===== src/rtl/if_fetch_queue.sv =====
// if_fetch_queue
//   Instruction-fetch front end. Owns the PC, drives a combinational
//   instruction memory and buffers fetched {pc, instr} pairs in a DEPTH-entry
//   circular queue feeding the IF/ID register over a ready/valid handshake.
//   A redirect flushes the queue and reloads the PC (word aligned).
//
//   Optional feature: define FETCH_BYPASS_EN to present the word being fetched
//   in the same cycle when the queue is empty (0-cycle fetch latency).
//
// Ports
//   clk          in   clock, rising edge
//   PCrst        in   synchronous active-high reset
//   imem_addr    out  fetch address (the internal PC)
//   imem_req     out  a fetch is performed this cycle
//   imem_rdata   in   instruction at imem_addr, same cycle
//   redirect     in   flush the queue and reload the PC
//   redirect_pc  in   new PC when redirect=1
//   out_valid    out  out_pc/out_instr hold a valid instruction
//   out_ready    in   consumer accepts the presented instruction
//   out_pc       out  PC of the presented instruction (0 when invalid)
//   out_instr    out  presented instruction (NOP when invalid)
//   misalign     out  one-cycle pulse after a redirect with redirect_pc[1:0]!=0
module if_fetch_queue #(
    parameter int unsigned     XLEN     = 64,
    parameter int unsigned     DEPTH    = 4,
    parameter logic [XLEN-1:0] RESET_PC = '0
) (
    input  logic            clk,
    input  logic            PCrst,
    output logic [XLEN-1:0] imem_addr,
    output logic            imem_req,
    input  logic [31:0]     imem_rdata,
    input  logic            redirect,
    input  logic [XLEN-1:0] redirect_pc,
    output logic            out_valid,
    input  logic            out_ready,
    output logic [XLEN-1:0] out_pc,
    output logic [31:0]     out_instr,
    output logic            misalign
);

    localparam int unsigned   PTR_W = $clog2(DEPTH);
    localparam int unsigned   CW    = PTR_W + 1;
    localparam logic [CW-1:0] FULL  = CW'(DEPTH);
    localparam logic [31:0]   NOP   = 32'h0000_0013;

    logic [XLEN-1:0]  pc;
    logic [CW-1:0]    count;
    logic [PTR_W-1:0] rd_ptr;
    logic [PTR_W-1:0] wr_ptr;
    logic             misalign_q;

    logic [XLEN-1:0]  pc_store    [DEPTH];
    logic [31:0]      instr_store [DEPTH];

    logic can_fetch;
    logic q_valid;
    logic bypass;
    logic pop;
    logic fetch;
    logic push;
    logic q_pop;

    // Handshake decode. fetch depends on pop only when the queue is non-empty,
    // and bypass depends on can_fetch (not fetch), so there is no comb loop.
    always_comb begin
        can_fetch = ~redirect & ~PCrst;
        q_valid   = (count != '0);
`ifdef FETCH_BYPASS_EN
        bypass    = can_fetch & ~q_valid;
`else
        bypass    = 1'b0;
`endif
        out_valid = q_valid | bypass;
        pop       = out_valid & out_ready & ~redirect;
        fetch     = can_fetch & ((count < FULL) | pop);
        // A bypassed word that is accepted immediately never enters the queue.
        push      = fetch & ~(bypass & out_ready);
        q_pop     = pop & q_valid;
    end

    always_comb begin
        out_pc    = '0;
        out_instr = NOP;
        if (q_valid) begin
            out_pc    = pc_store[rd_ptr];
            out_instr = instr_store[rd_ptr];
        end else if (bypass) begin
            out_pc    = pc;
            out_instr = imem_rdata;
        end
    end

    assign imem_addr = pc;
    assign imem_req  = fetch;
    assign misalign  = misalign_q;

    always_ff @(posedge clk) begin
        if (PCrst) begin
            pc         <= RESET_PC;
            count      <= '0;
            rd_ptr     <= '0;
            wr_ptr     <= '0;
            misalign_q <= 1'b0;
        end else if (redirect) begin
            pc         <= {redirect_pc[XLEN-1:2], 2'b00};
            count      <= '0;
            rd_ptr     <= '0;
            wr_ptr     <= '0;
            misalign_q <= |redirect_pc[1:0];
        end else begin
            misalign_q <= 1'b0;
            if (fetch) pc <= pc + XLEN'(4);
            if (push) wr_ptr <= wr_ptr + PTR_W'(1);
            if (q_pop) rd_ptr <= rd_ptr + PTR_W'(1);
            count <= count + CW'(push) - CW'(q_pop);
        end
    end

    // Storage needs no reset: entries are only read while count covers them.
    always_ff @(posedge clk) begin
        if (push) begin
            pc_store[wr_ptr]    <= pc;
            instr_store[wr_ptr] <= imem_rdata;
        end
    end

endmodule


===== config.mk =====
export PLATFORM = asap7
export DESIGN_NAME = if_fetch_queue
export DESIGN_NICKNAME = d
export VERILOG_FILES = /design/src/rtl/if_fetch_queue.sv
export SDC_FILE = /design/constraint.sdc
export NUM_CORES = 1
export LEC_CHECK = 0
export ABC_AREA = 1
export BUFFER_PORTS_ARGS = -buffer_cell BUFx4_ASAP7_75t_R
export CAP_MARGIN = 20
export CORE_MARGIN = 2.5
export CORE_UTILIZATION = 35
export CORNER = TC
export DETAILED_ROUTE_END_ITERATION = 8
export HOLD_SLACK_MARGIN = 8.0
export PLACE_DENSITY_LB_ADDON = 0.08
export SYNTH_ARGS = -nofsm -noshare
export SYNTH_HDL_FRONTEND = slang
export SYNTH_SLANG_ARGS = --single-unit

===== constraint.sdc =====
# times in ps, capacitances in fF
create_clock -name clk -period 323 [get_ports clk]
set_clock_uncertainty 20 [all_clocks]
set_input_delay 16.15 -clock clk [delete_from_list [all_inputs] [get_ports clk]]
set_output_delay 16.15 -clock clk [all_outputs]
set_load 5 [all_outputs]

# Word-level counts from Yosys, hierarchy flattened
# Memories as Yosys holds them, arrays and structs flattened. A register that Yosys moved wholly into a read port is not among the register bits.
# Cells that the tools add are included.
# op_classes
div_mod_pow,0
magnitude_cmp,1
reduce_logical,5
add_sub_neg,5
n_mux,10
n_shift,0
eq_ne,0
n_mul,0
bitwise,8
# op_table
cell,count
64-bit two-way mux,3
"64-bit by 3-bit adder with 64-bit output, second input constant",1
32-bit two-way mux,1
2-bit two-way mux,4
2-bit OR reduction,3
1-bit AND,5
"2-bit by 1-bit adder with 2-bit output, second input constant",2
3-bit by 1-bit adder with 3-bit output,1
"3-bit < comparator, second input constant",1
3-bit nonzero test,1
3-bit by 1-bit subtractor with 3-bit output,1
1-bit two-way mux,2
1-bit inverter,2
2-bit nonzero test,1
1-bit OR,1
# totals
latchBits,0
out_inout_bits,163
ram_bits,384
elab_cells,37
memories,2
mem_bits_ro,0
register_bits,72
input_bits,100
# memory_table
name,depth,width,read_ports,rd_ports_with_merged_regs,wr,line_no,source
pc_store,4,64,1,1,1,53,logic [XLEN-1:0] pc_store [DEPTH];
instr_store,4,32,1,1,1,54,logic [31:0] instr_store [DEPTH];

# Longest topological paths before layout
# Gate-level depths: netlist of the first run.
# depth
depth_word,7
ltp_mapped,11
ltp_nobuf,10

# Least setup slack after synthesis of the first run
# No wires, ideal clock.
# synth_path
path_type,reg-to-reg
startpoint,reg count[1]
endpoint,reg count[1]
stages_incl_launch_ff,9
setup_ps,20.6
required_time_ps,282.4
synth_period_minus_slack_ps,326.0
t_arrival_ps,285.4
setup_slack_ps,-3.0
path_cell_list,DFFHQNx1 NAND2x1 NOR2x1 INVx2 AND3x1 XOR2x2 NOR2x1 FAx1 NOR2x1
# synth_between
elab_chain_len,7
elab_cells_between_ends,9
# synth_rtl
item,line_no,source
"start, declared",48,logic [CW-1:0] count;
"start signal, assigned",116,count <= count + CW'(push) - CW'(q_pop);
3-bit nonzero test *,68,q_valid = (count != '0);
net out_valid,35,"output logic out_valid,"
1-bit AND (2 in series),75,pop = out_valid & out_ready & ~redirect;
1-bit OR,76,fetch = can_fetch & ((count < FULL) | pop);
1-bit AND,76,
3-bit by 1-bit adder with 3-bit output,116,
3-bit by 1-bit subtractor with 3-bit output *,116,
# The timed path passes the listed nets; every way through them passes the cells marked *.
# A chain may end at the register's enable or synchronous reset.

==> results of run 1 <==
-- registers in the layout, summed over array words and instances, names as in the netlist, named ones only --
signal       cells
count            3
imem_addr       62
instr_store    128
misalign         1
pc_store       248
rd_ptr           2
wr_ptr           2
-- routing by layer --
metal  up-vias  wire length (µm)
M6           0                 0
M1       10200                 -
M2       14300              4100
M4         190               789
M5           0               274
M7           -                 0
M3        1197              4630
-- final timing paths --
| kind | to | cells after the start | startpoint | slack (ps) |
|---|---|---|---|---|
| worst max-delay path | out_pc[30] | 6 | flop | -65 |
| worst min-delay path | imem_addr[62] | 4 | PCrst | 11 |
| worst max register to register | count[1] | 10 | count[2] | -18 |
| worst min register to register | flop | 2 | rd_ptr[1] | 48 |
-- per-stage QoR --
step / util, % / setup slack, ps
floorplan: - / 1.83
global route: 46.7 / -79.4
finish: 46.7 / -65.4
CTS: 45.6 / -70.1
global placement: 39.4 / 10.1
detailed placement: 39.4 / 1.75
-- worst register-to-register path, stage by stage (launching register included) --
cell and delay (ps):
DFFHQNx1 57, NAND2x1 27, NOR2x2 25, BUFx6f 25
BUFx6f 18, INVx4 7, AND3x4 26, XOR2x2 33
NOR2x2 15, FAx1 55, NOR2x1 18
-- repair_timing --
| action | CTS | global route |
|---|---|---|
| cloned | 6 | 20 |
| setup buffers | 8 | 30 |
| pin swaps | 31 | 50 |
| setup endpoints to repair | 102 | 218 |
| resized for setup | 196 | 121 |
| hold buffers | 481 | 1 |
| hold endpoints to repair | 202 | 1 |
-- power by group through the flow --
stage / sequential, mW / clock, mW / combinational [mW]
6_report: 2.08 / 1.40 / 0.872
5_1_grt: 2.09 / 1.46 / 0.916
4_1_cts: 2.08 / 1.42 / 0.858
3_5_place_dp: 2.14 / 0 / 0.737
3_3_place_gp: 2.14 / 0 / 0.734
2_1_floorplan: 2.13 / 0 / 0.576
-- kinds of logic after synthesis --
family,synth area share (%)
compound gates,31.4
xor+xnor,0.560
fa+ha+maj,0.0637
buf+inv,6.16
flops,40.8
other cells,0.0137
simple gates,21.0
-- cell type report --
type	instances	area, µm²	area share, %
clock buffer	40	11.5	2.73
clock inverter	9	1.24	0.293
inverter	107	5.04	1.19
multi-input combinational	1821	172	40.7
sequential	448	131	30.9
tap	278	8.11	1.92
tie	4	0.175	0.0414
timing repair buffer	954	93.9	22.2
-- placed cells by master, fill, tap and decap left out, types with 3 or more instances in the layout --
cell	instances
BUFx3	102
OAI21x1	47
INVx5	4
INVx2	6
BUFx16f	28
NOR2x1	502
NAND2x1	136
AOI22x1	5
OR3x1	7
AND3x1	18
BUFx6f	134
OA21x2	29
INVx1	95
DFFHQNx1	446
NOR3x1	5
AO32x1	13
AO21x1	791
BUFx10	10
INVx3	6
NOR2x2	23
AND2x2	35
BUFx12f	26
BUFx4	188
AOI211x1	4
BUFx2	483
TIELOx1	4
OA211x2	14
OAI22x1	3
BUFx4f	10
BUFx8	8
XOR2x2	9
AOI21x1	148
NAND2x2	10
NAND3x1	8
BUFx24	5
==> flow_metrics.env, run 1 <==
export IMPL_grt_pass1_wl_um=13900
export IMPL_grtUsagem4_pct=2.15
export IMPL_grt_usage_pct=8.80
export IMPL_yosys_top_cells_count="AO21x1 (791), NOR2x1 (519), DFFHQNx1 (448)"
export IMPL_io_buffer_count=258
export IMPL_cp_num_buf_inv=3
export IMPL_finalSetupViolations=97
export IMPL_powerDensity_nw_per_um2=10300
export IMPL_yosys_area_top_type="DFFHQNx1"
export IMPL_cp_top_family="flip-flops"
export IMPL_first_pass_iters=4
export IMPL_dieHeight_um=35.3
export IMPL_tightest_slew_ps=250
export IMPL_final_instance_count_excl_fill=3661
export IMPL_holdWs_ps=11.0
export IMPL_critPathSlowestCell="DFFHQNx3"
export IMPL_ys_warn_count=1
export IMPL_max_freq_ghz=2.57
export IMPL_async_reset_ff_share_pct=0
export IMPL_syn2layout_area_growth_pct=32.0
export IMPL_period_share_pct=120
export IMPL_drive_gt1_share_pct=33.8
export IMPL_grt_pass1_vias=23600
export IMPL_synth_top_area_share_pct=40.8
export IMPL_cpPeakStageDelay_ps=87
export IMPL_pwr_share_seq_pct=47.8
export IMPL_core_um2=905
export IMPL_yosysSeqAreaShare_pct=40.8
export IMPL_power_frac_comb_pct=20.0
export IMPL_arrival_ps=352
export IMPL_swShare_pct=26.5
export IMPL_critPathKind="reg -> out"
export IMPL_synth_most_common_cell="AO21x1"
export IMPL_grtUsagem2_pct=20.9
export IMPL_start_util_pct=35.4
export IMPL_cts_buffers=27
export IMPL_die_w_um=35.3
export IMPL_path_max_fanout=11
export IMPL_hp_class="in -> reg"
export IMPL_drtAntennaViolNets=0
export IMPL_grt_ovfl_total=0
export IMPL_gp_congestion=0.575
export IMPL_hold_viol=0
export IMPL_synth_distinct_cells=33
export IMPL_drt_iter0_markers=384
export IMPL_slew_headroom_pct=22.0
export IMPL_synth_cells=2570
export IMPL_root_buffer="BUFx8"
export IMPL_cts_tree="done"
export IMPL_max_vdd_ir_drop_mv=4.03
export IMPL_p_leak_nw=431
export IMPL_failed_checks="negative setup slack"
export IMPL_io_pin_count=263
export IMPL_path_cells="BUFx12f > BUFx12f > AO21x1 > AO21x1 > AOI21x1 > BUFx6f"
export IMPL_clkLatencyLatePin_ps=99
export IMPL_internal_power_mw=3.20
export IMPL_wl_per_cell_um=2.68
export IMPL_cts_buffer_depth=3
export IMPL_dieArea_um2=1240
export IMPL_required_ps=287
export IMPL_diodes=0
export IMPL_p_sw_mw=1.15
export IMPL_cts_sinks=448
export IMPL_power_frac_clock_pct=32.1
export IMPL_crit_path_end_kind="output port"
export IMPL_start_kind="flop"
export IMPL_synthFlopType="DFFHQNx1"
export IMPL_finalInstanceArea_um2=423
export IMPL_setup_tns_final_ps=-5370
export IMPL_dp_cells=3068
export IMPL_layout_nets=3464
export IMPL_drv_cap=0
export IMPL_std_cell_rows=111
export IMPL_wl_um=9790
export IMPL_dpl_hpwl_um=6530
export IMPL_ys_ff_latch=448
export IMPL_path_clk_slew_ps=18
export IMPL_top_usage_layer="M2"
export IMPL_synth_area_per_cell_um2=0.125
export IMPL_grt_max_degree=67
export IMPL_drv_slew=0
export IMPL_syn_cell_area_um2=320
export IMPL_power_mw=4.35
export IMPL_status="finished, violations left"
export IMPL_nFillCells=4701
export IMPL_placed_area_um2=357
export IMPL_drc=0
export IMPL_rsz0062_at_grt="yes"
export IMPL_use_m3_pct=17.9
export IMPL_h_tree_depth=1
export IMPL_via_per_inst=7.05
export IMPL_netlist_top_cells_area="DFFHQNx1 (41%), AO21x1 (22%), NOR2x1 (14%)"
export IMPL_fin_crit_ps=388
export IMPL_layout_setup_ws_ps=-65.4
export IMPL_vias=25800
(Power assumes the default switching activity.)
==> run 2, diff against run 1 <==
--- a/config.mk
+++ b/config.mk
@@ -8,6 +8,8 @@
 export ABC_AREA = 1
 export BUFFER_PORTS_ARGS = -buffer_cell BUFx4_ASAP7_75t_R
 export CAP_MARGIN = 20
+export CELL_PAD_IN_SITES_DETAIL_PLACEMENT = 0
+export CELL_PAD_IN_SITES_GLOBAL_PLACEMENT = 1
 export CORE_MARGIN = 2.5
 export CORE_UTILIZATION = 35
 export CORNER = TC
==> constraint.sdc (replaced) <==
# times in ps, capacitances in fF
create_clock -name clk -period 440 [get_ports clk]
set_clock_uncertainty 20 [all_clocks]
set_input_delay 22 -clock clk [delete_from_list [all_inputs] [get_ports clk]]
set_output_delay 22 -clock clk [all_outputs]
set_load 5 [all_outputs]
==> run 2 against run 1 <==
  * The run now ends clean
  * Global-route usage decreased by 0.24 points
  * Core utilization decreased by 2.7 points
  * Sequential share of layout area increased by 1.9 points
  * Power decreased by 26%
  * Sequential power decreased by 26%
  * Via count decreased by 3.8%
  * Non-clock buffer count decreased by 127
  * Setup slack improved by 67 ps
  * Critical endpoint is now out_pc[26]
  * Wire length decreased by 6.1%
  * Design area decreased by 5.7%
  * Combinational power decreased by 29%
  * Final cell count decreased by 3.4%
==> flow_metrics.env, run 2 (same netlist as run 1, synthesis figures left out) <==
export IMPL_final_instance_count_excl_fill=3536
export IMPL_layout_setup_ws_ps=2.04
export IMPL_critPathKind="reg -> out"
export IMPL_cts_tree="done"
export IMPL_hold_viol=0
export IMPL_seq_area_um2=131
export IMPL_top_usage_layer="M2"
export IMPL_wl_um=9200
export IMPL_syn2layout_area_growth_pct=24.4
export IMPL_mostFrequentLayoutCells="AO21x1 (791), NOR2x1 (518), BUFx2 (508)"
export IMPL_slew_headroom_pct=32.4
export IMPL_die_w_um=35.3
export IMPL_first_pass_iters=4
export IMPL_grtUsagem4_pct=2.05
export IMPL_grtUsagem2_pct=20.2
export IMPL_largest_reg_flops=248
export IMPL_hp_class="in -> reg"
export IMPL_layout_nets=3337
export IMPL_io_pin_count=263
export IMPL_std_cell_rows=111
export IMPL_crit_path_end_kind="output port"
export IMPL_grt_usage_pct=8.56
export IMPL_dpl_worst_slack_ps=67.5
export IMPL_grt_max_degree=98
export IMPL_dieHeight_um=35.3
export IMPL_dpl_hpwl_um=6220
export IMPL_start_kind="flop"
export IMPL_cts_sinks=448
export IMPL_cpPeakStageDelay_ps=74
export IMPL_cts_buffer_depth=3
export IMPL_drt_iter0_markers=385
export IMPL_required_ps=398
export IMPL_clkLatencyLatePin_ps=103
export IMPL_fin_crit_ps=438
export IMPL_start_util_pct=35.4
export IMPL_crit_top_cell="AO21x1"
export IMPL_grt_pass1_vias=23100
export IMPL_path_clk_slew_ps=18
export IMPL_multiInputGateArea_um2=170
export IMPL_path_cells="BUFx3 > BUFx12f > AO21x1 > AO21x1 > AOI21x1 > BUFx4f"
export IMPL_nFillCells=4754
export IMPL_use_m3_pct=17.6
export IMPL_arrival_ps=396
export IMPL_p_leak_nw=371
export IMPL_max_freq_ghz=2.28
export IMPL_tightest_slew_ps=216
export IMPL_timing_rr_end="imem_addr[40]"
export IMPL_r2r_start="imem_addr[7]"
export IMPL_finalSetupViolations=0
export IMPL_via_per_inst=7.02
export IMPL_status="complete, no violations"
export IMPL_critPathSlowestCell="DFFHQNx3"
export IMPL_period_share_pct=99.5
export IMPL_dieArea_um2=1240
export IMPL_dp_cells=2968
export IMPL_r2r_setup_slack_ps=32
export IMPL_io_buffer_count=258
export IMPL_drive_gt1_share_pct=30.3
export IMPL_cts_buffers=28
export IMPL_mostFrequentLayoutCell="AO21x1"
export IMPL_wl_per_cell_um=2.60
export IMPL_drtAntennaViolNets=0
export IMPL_top_register="pc_store"
export IMPL_vias=24800
export IMPL_grt_ovfl_total=0
export IMPL_path_max_fanout=58
export IMPL_diodes=0
export IMPL_gp_congestion=0.566
export IMPL_max_vdd_ir_drop_mv=3.96
export IMPL_root_buffer="BUFx8"
export IMPL_h_tree_depth=1
export IMPL_cp_endpoint="out_pc[26]"
export IMPL_drv_cap=0
export IMPL_grt_pass1_wl_um=13600
export IMPL_worstRegToRegCells=11
export IMPL_drc=0
export IMPL_powerDensity_nw_per_um2=8070
export IMPL_core_um2=905
export IMPL_drv_slew=0
==> run 2: repair_timing <==
action / in CTS / in global routing
endpoints found under the hold margin: 200 / 1
hold buffers: 503 / 2
setup endpoints to repair: 94 / 77
setup buffers: 1 / 9
gates cloned: 0 / 1
pin swaps: 0 / 15
gates resized for setup: 2 / 25
==> run 2: final cells by class <==
cell class	count	area share, %
Multi-Input combinational cell	1820	42.7
Sequential cell	448	32.8
Timing Repair Buffer	827	17.9
Clock buffer	46	3.16
Tap cell	278	2.03
Inverter	107	1.22
Clock inverter	6	0.124
Tie cell	4	0.0439
==> run 2: per-layer routing <==
layer  up-vias  routed length, µm
M7           -                  0
M6           0                  0
M5           0                286
M4         206                627
M3         987               4360
M2       13700               3930
M1        9910                  -
==> run 2: critical path, delay by kind of cell (launching register included) <==
kind	cells	cell delay, ps
buf+inv	3	79
compound gates	3	90
flops	1	74
==> run 2: power breakdown <==
group | switching, mW | total, mW | internal [mW]
combinational | 0.276 | 0.616 | 0.340
sequential | 0.103 | 1.53 | 1.43
clock | 0.460 | 1.07 | 0.607
==> run 2: worst min-delay path by stage <==
| stage | startpoint | end | depth (start not counted) |
|---|---|---|---|
| global placement | imem_rdata[27] | instr_store[1][27] | 2 |
| floorplan | redirect_pc[30] | imem_addr[30] | 2 |
| finish | redirect_pc[10] | imem_addr[10] | 6 |
| CTS | redirect_pc[1] | misalign | 6 |
| global route | imem_rdata[2] | instr_store[1][2] | 7 |
| detailed placement | imem_rdata[20] | instr_store[1][20] | 2 |
==> run 2: stage by stage <==
step / util (%) / TNS [ps] / cell area, µm² / power [mW] / hold WS [ps]
CTS: 43.8 / 0 / 396 / 3.23 / 8.25
floorplan: - / 0 / 320 / 1.98 / 10.0
global route: 44.0 / -146 / 398 / 3.30 / 9.67
global placement: 38.3 / 0 / 347 / 2.09 / 37.6
finish: 44.0 / 0 / 398 / 3.22 / 15.4
detailed placement: 38.3 / 0 / 347 / 2.10 / 37.9
==> run 3, diff against run 2 <==
==> constraint.sdc (replaced) <==
# times in ps, capacitances in fF
create_clock -name clk -period 440 [get_ports clk]
set_clock_uncertainty 20 [all_clocks]
set_input_delay 22 -clock clk [delete_from_list [all_inputs] [get_ports clk]]
set_output_delay 22 -clock clk [all_outputs]
set_load 1 [all_outputs]
==> run 3 against run 2 <==
  * Via count up 0.26%
  * Sequential share of layout area up 0.077 points
  * Count of clock-buffer cells in the layout down 3
  * Design area down 0.23%
  * Final cell count down 0.42%
  * Critical endpoint unchanged
==> flow_metrics.env, run 3 (same netlist as run 1, synthesis figures left out) <==
export IMPL_pwr_share_seq_pct=49.4
export IMPL_start_util_pct=35.4
export IMPL_io_pin_count=263
export IMPL_rsz0062_at_grt="yes"
export IMPL_grt_max_degree=109
export IMPL_period_share_pct=97.1
export IMPL_cts_tree="done"
export IMPL_drv_slew=0
export IMPL_dieArea_um2=1240
export IMPL_grt_pass1_vias=23000
export IMPL_gp_congestion=0.561
export IMPL_cts_buffer_depth=3
export IMPL_h_tree_depth=1
export IMPL_root_buffer="BUFx8"
export IMPL_power_mw=3.10
export IMPL_required_ps=398
export IMPL_dpl_hpwl_um=6160
export IMPL_die_w_um=35.3
export IMPL_start_kind="flop"
export IMPL_m3WireLength_um=4440
export IMPL_wl_um=9330
export IMPL_largest_reg_flops=248
export IMPL_p_sw_mw=0.795
export IMPL_clkLatencyLatePin_ps=101
export IMPL_max_freq_ghz=2.34
export IMPL_drt_iter0_markers=398
export IMPL_mostFrequentLayoutCells="AO21x1 (791), NOR2x1 (519), BUFx2 (495)"
export IMPL_max_vdd_ir_drop_mv=3.24
export IMPL_wl_m4_um=687
export IMPL_power_frac_clock_pct=32.0
export IMPL_dp_cells=2968
export IMPL_internal_power_mw=2.30
export IMPL_diodes=0
export IMPL_path_clk_slew_ps=18
export IMPL_path_cells="NAND2x1 > NOR2x1 > BUFx16f > AOI21x1 > BUFx4"
export IMPL_first_pass_iters=4
export IMPL_critPathKind="reg -> out"
export IMPL_placed_area_um2=347
export IMPL_fin_crit_ps=427
export IMPL_finalSetupViolations=0
export IMPL_dpl_worst_slack_ps=43.6
export IMPL_drv_cap=0
export IMPL_cts_sinks=448
export IMPL_layout_setup_ws_ps=12.7
export IMPL_layout_nets=3325
export IMPL_via_per_inst=7.07
export IMPL_grt_pass1_wl_um=13600
export IMPL_syn2layout_area_growth_pct=24.1
export IMPL_cpPeakStageDelay_ps=63
export IMPL_vias=24900
export IMPL_post_route_util_pct=43.9
export IMPL_critPathSlowestCell="DFFHQNx1"
export IMPL_top_register="pc_store"
export IMPL_hold_viol=0
export IMPL_hp_class="in -> reg"
export IMPL_p_leak_nw=372
export IMPL_powerDensity_nw_per_um2=7800
export IMPL_cp_top_family="buffers and inverters"
export IMPL_drtAntennaViolNets=0
export IMPL_dieHeight_um=35.3
export IMPL_drive_gt1_share_pct=30.0
export IMPL_cp_num_buf_inv=2
export IMPL_drc=0
export IMPL_cts_buffers=27
export IMPL_io_buffer_count=258
export IMPL_power_frac_comb_pct=18.6
export IMPL_swShare_pct=25.6
export IMPL_crit_path_end_kind="output port"
export IMPL_core_um2=905
export IMPL_grt_usage_pct=8.56
export IMPL_arrival_ps=385
export IMPL_m2_length_um=3950
export IMPL_final_instance_count_excl_fill=3521
export IMPL_mostFrequentLayoutCell="AO21x1"
export IMPL_wl_per_cell_um=2.65
export IMPL_slew_headroom_pct=14.8
export IMPL_path_max_fanout=71
export IMPL_finalInstanceArea_um2=397
export IMPL_grt_ovfl_total=0
export IMPL_tightest_slew_ps=273
export IMPL_std_cell_rows=111
export IMPL_status="complete, no violations"
## run 3: changes by cell type in the layout (fill, tap and decap cells not counted), sizes merged
| cell | delta |
|---|---|
| INV | -1 |
| BUF | -15 |
| CKINVDC | +1 |
## run 3: path summary, 6_finish.rpt
kind | startpoint | endpoint | slack (ps) | cells past startpoint
max | count[1] | out_pc[26] | 13 | 5
max reg2reg | imem_addr[7] | imem_addr[41] | 35 | 11
min reg2reg | rd_ptr[1] | flop | 46 | 2
min | PCrst | imem_addr[60] | 13 | 5
## run 3: worst register-to-register path, stage delays in order (launching register included)
cell      delay (ps)
DFFHQNx1          72
NOR2x1            41
NAND2x1           22
NOR2x1            27
NAND2x1           44
NOR2x2            38
NAND2x1           27
XOR2x1            26
OAI21x1           12
BUFx2             26
AOI21x1           11
BUFx2             24
## run 3: timing repair
item,CTS,global route
endpoints found under the setup margin,40,54
setup buffers,0,7
resized for setup,6,29
pin swaps,0,8
hold buffers,490,0
gates cloned,0,8
endpoints found under the hold margin,200,0
## run 3: layer usage
layer,part of all wire (%),up-vias,GRT usage [%]
M1,-,9883,-
M2,42,13800,20.5
M3,48,1081,17.4
M4,7.4,182,2.16
M5,2.8,0,1.38
M6,0,0,0
M7,0,-,0
## run 3: through the flow
stage               hold slack, ps  setup TNS (ps)
CTS                           8.46               0
floorplan                     10.0               0
finish                        13.1               0
global placement              37.6               0
detailed placement            37.7               0
global route                  9.36           -5.09
## run 3: power by group through the flow
stage	clock, mW	sequential (mW)	combinational, mW
4_1_cts	1.01	1.53	0.578
5_1_grt	1.04	1.54	0.609
2_1_floorplan	0	1.56	0.391
3_5_place_dp	0	1.57	0.493
3_3_place_gp	0	1.57	0.490
6_report	0.991	1.53	0.577
## run 3: final cells by class
| type | count | area (µm²) |
|---|---|---|
| inverters | 107 | 4.94 |
| multi-input cells | 1820 | 170 |
| flip-flops and latches | 448 | 131 |
| repair buffers | 815 | 71.6 |
| tie cells | 4 | 0.175 |
| clock buffers | 43 | 11.3 |
| clock inverters | 5 | 0.656 |
| fillers | 4765 | 507 |
| well taps | 278 | 8.11 |
| repair inverters | 1 | 0.0875 |
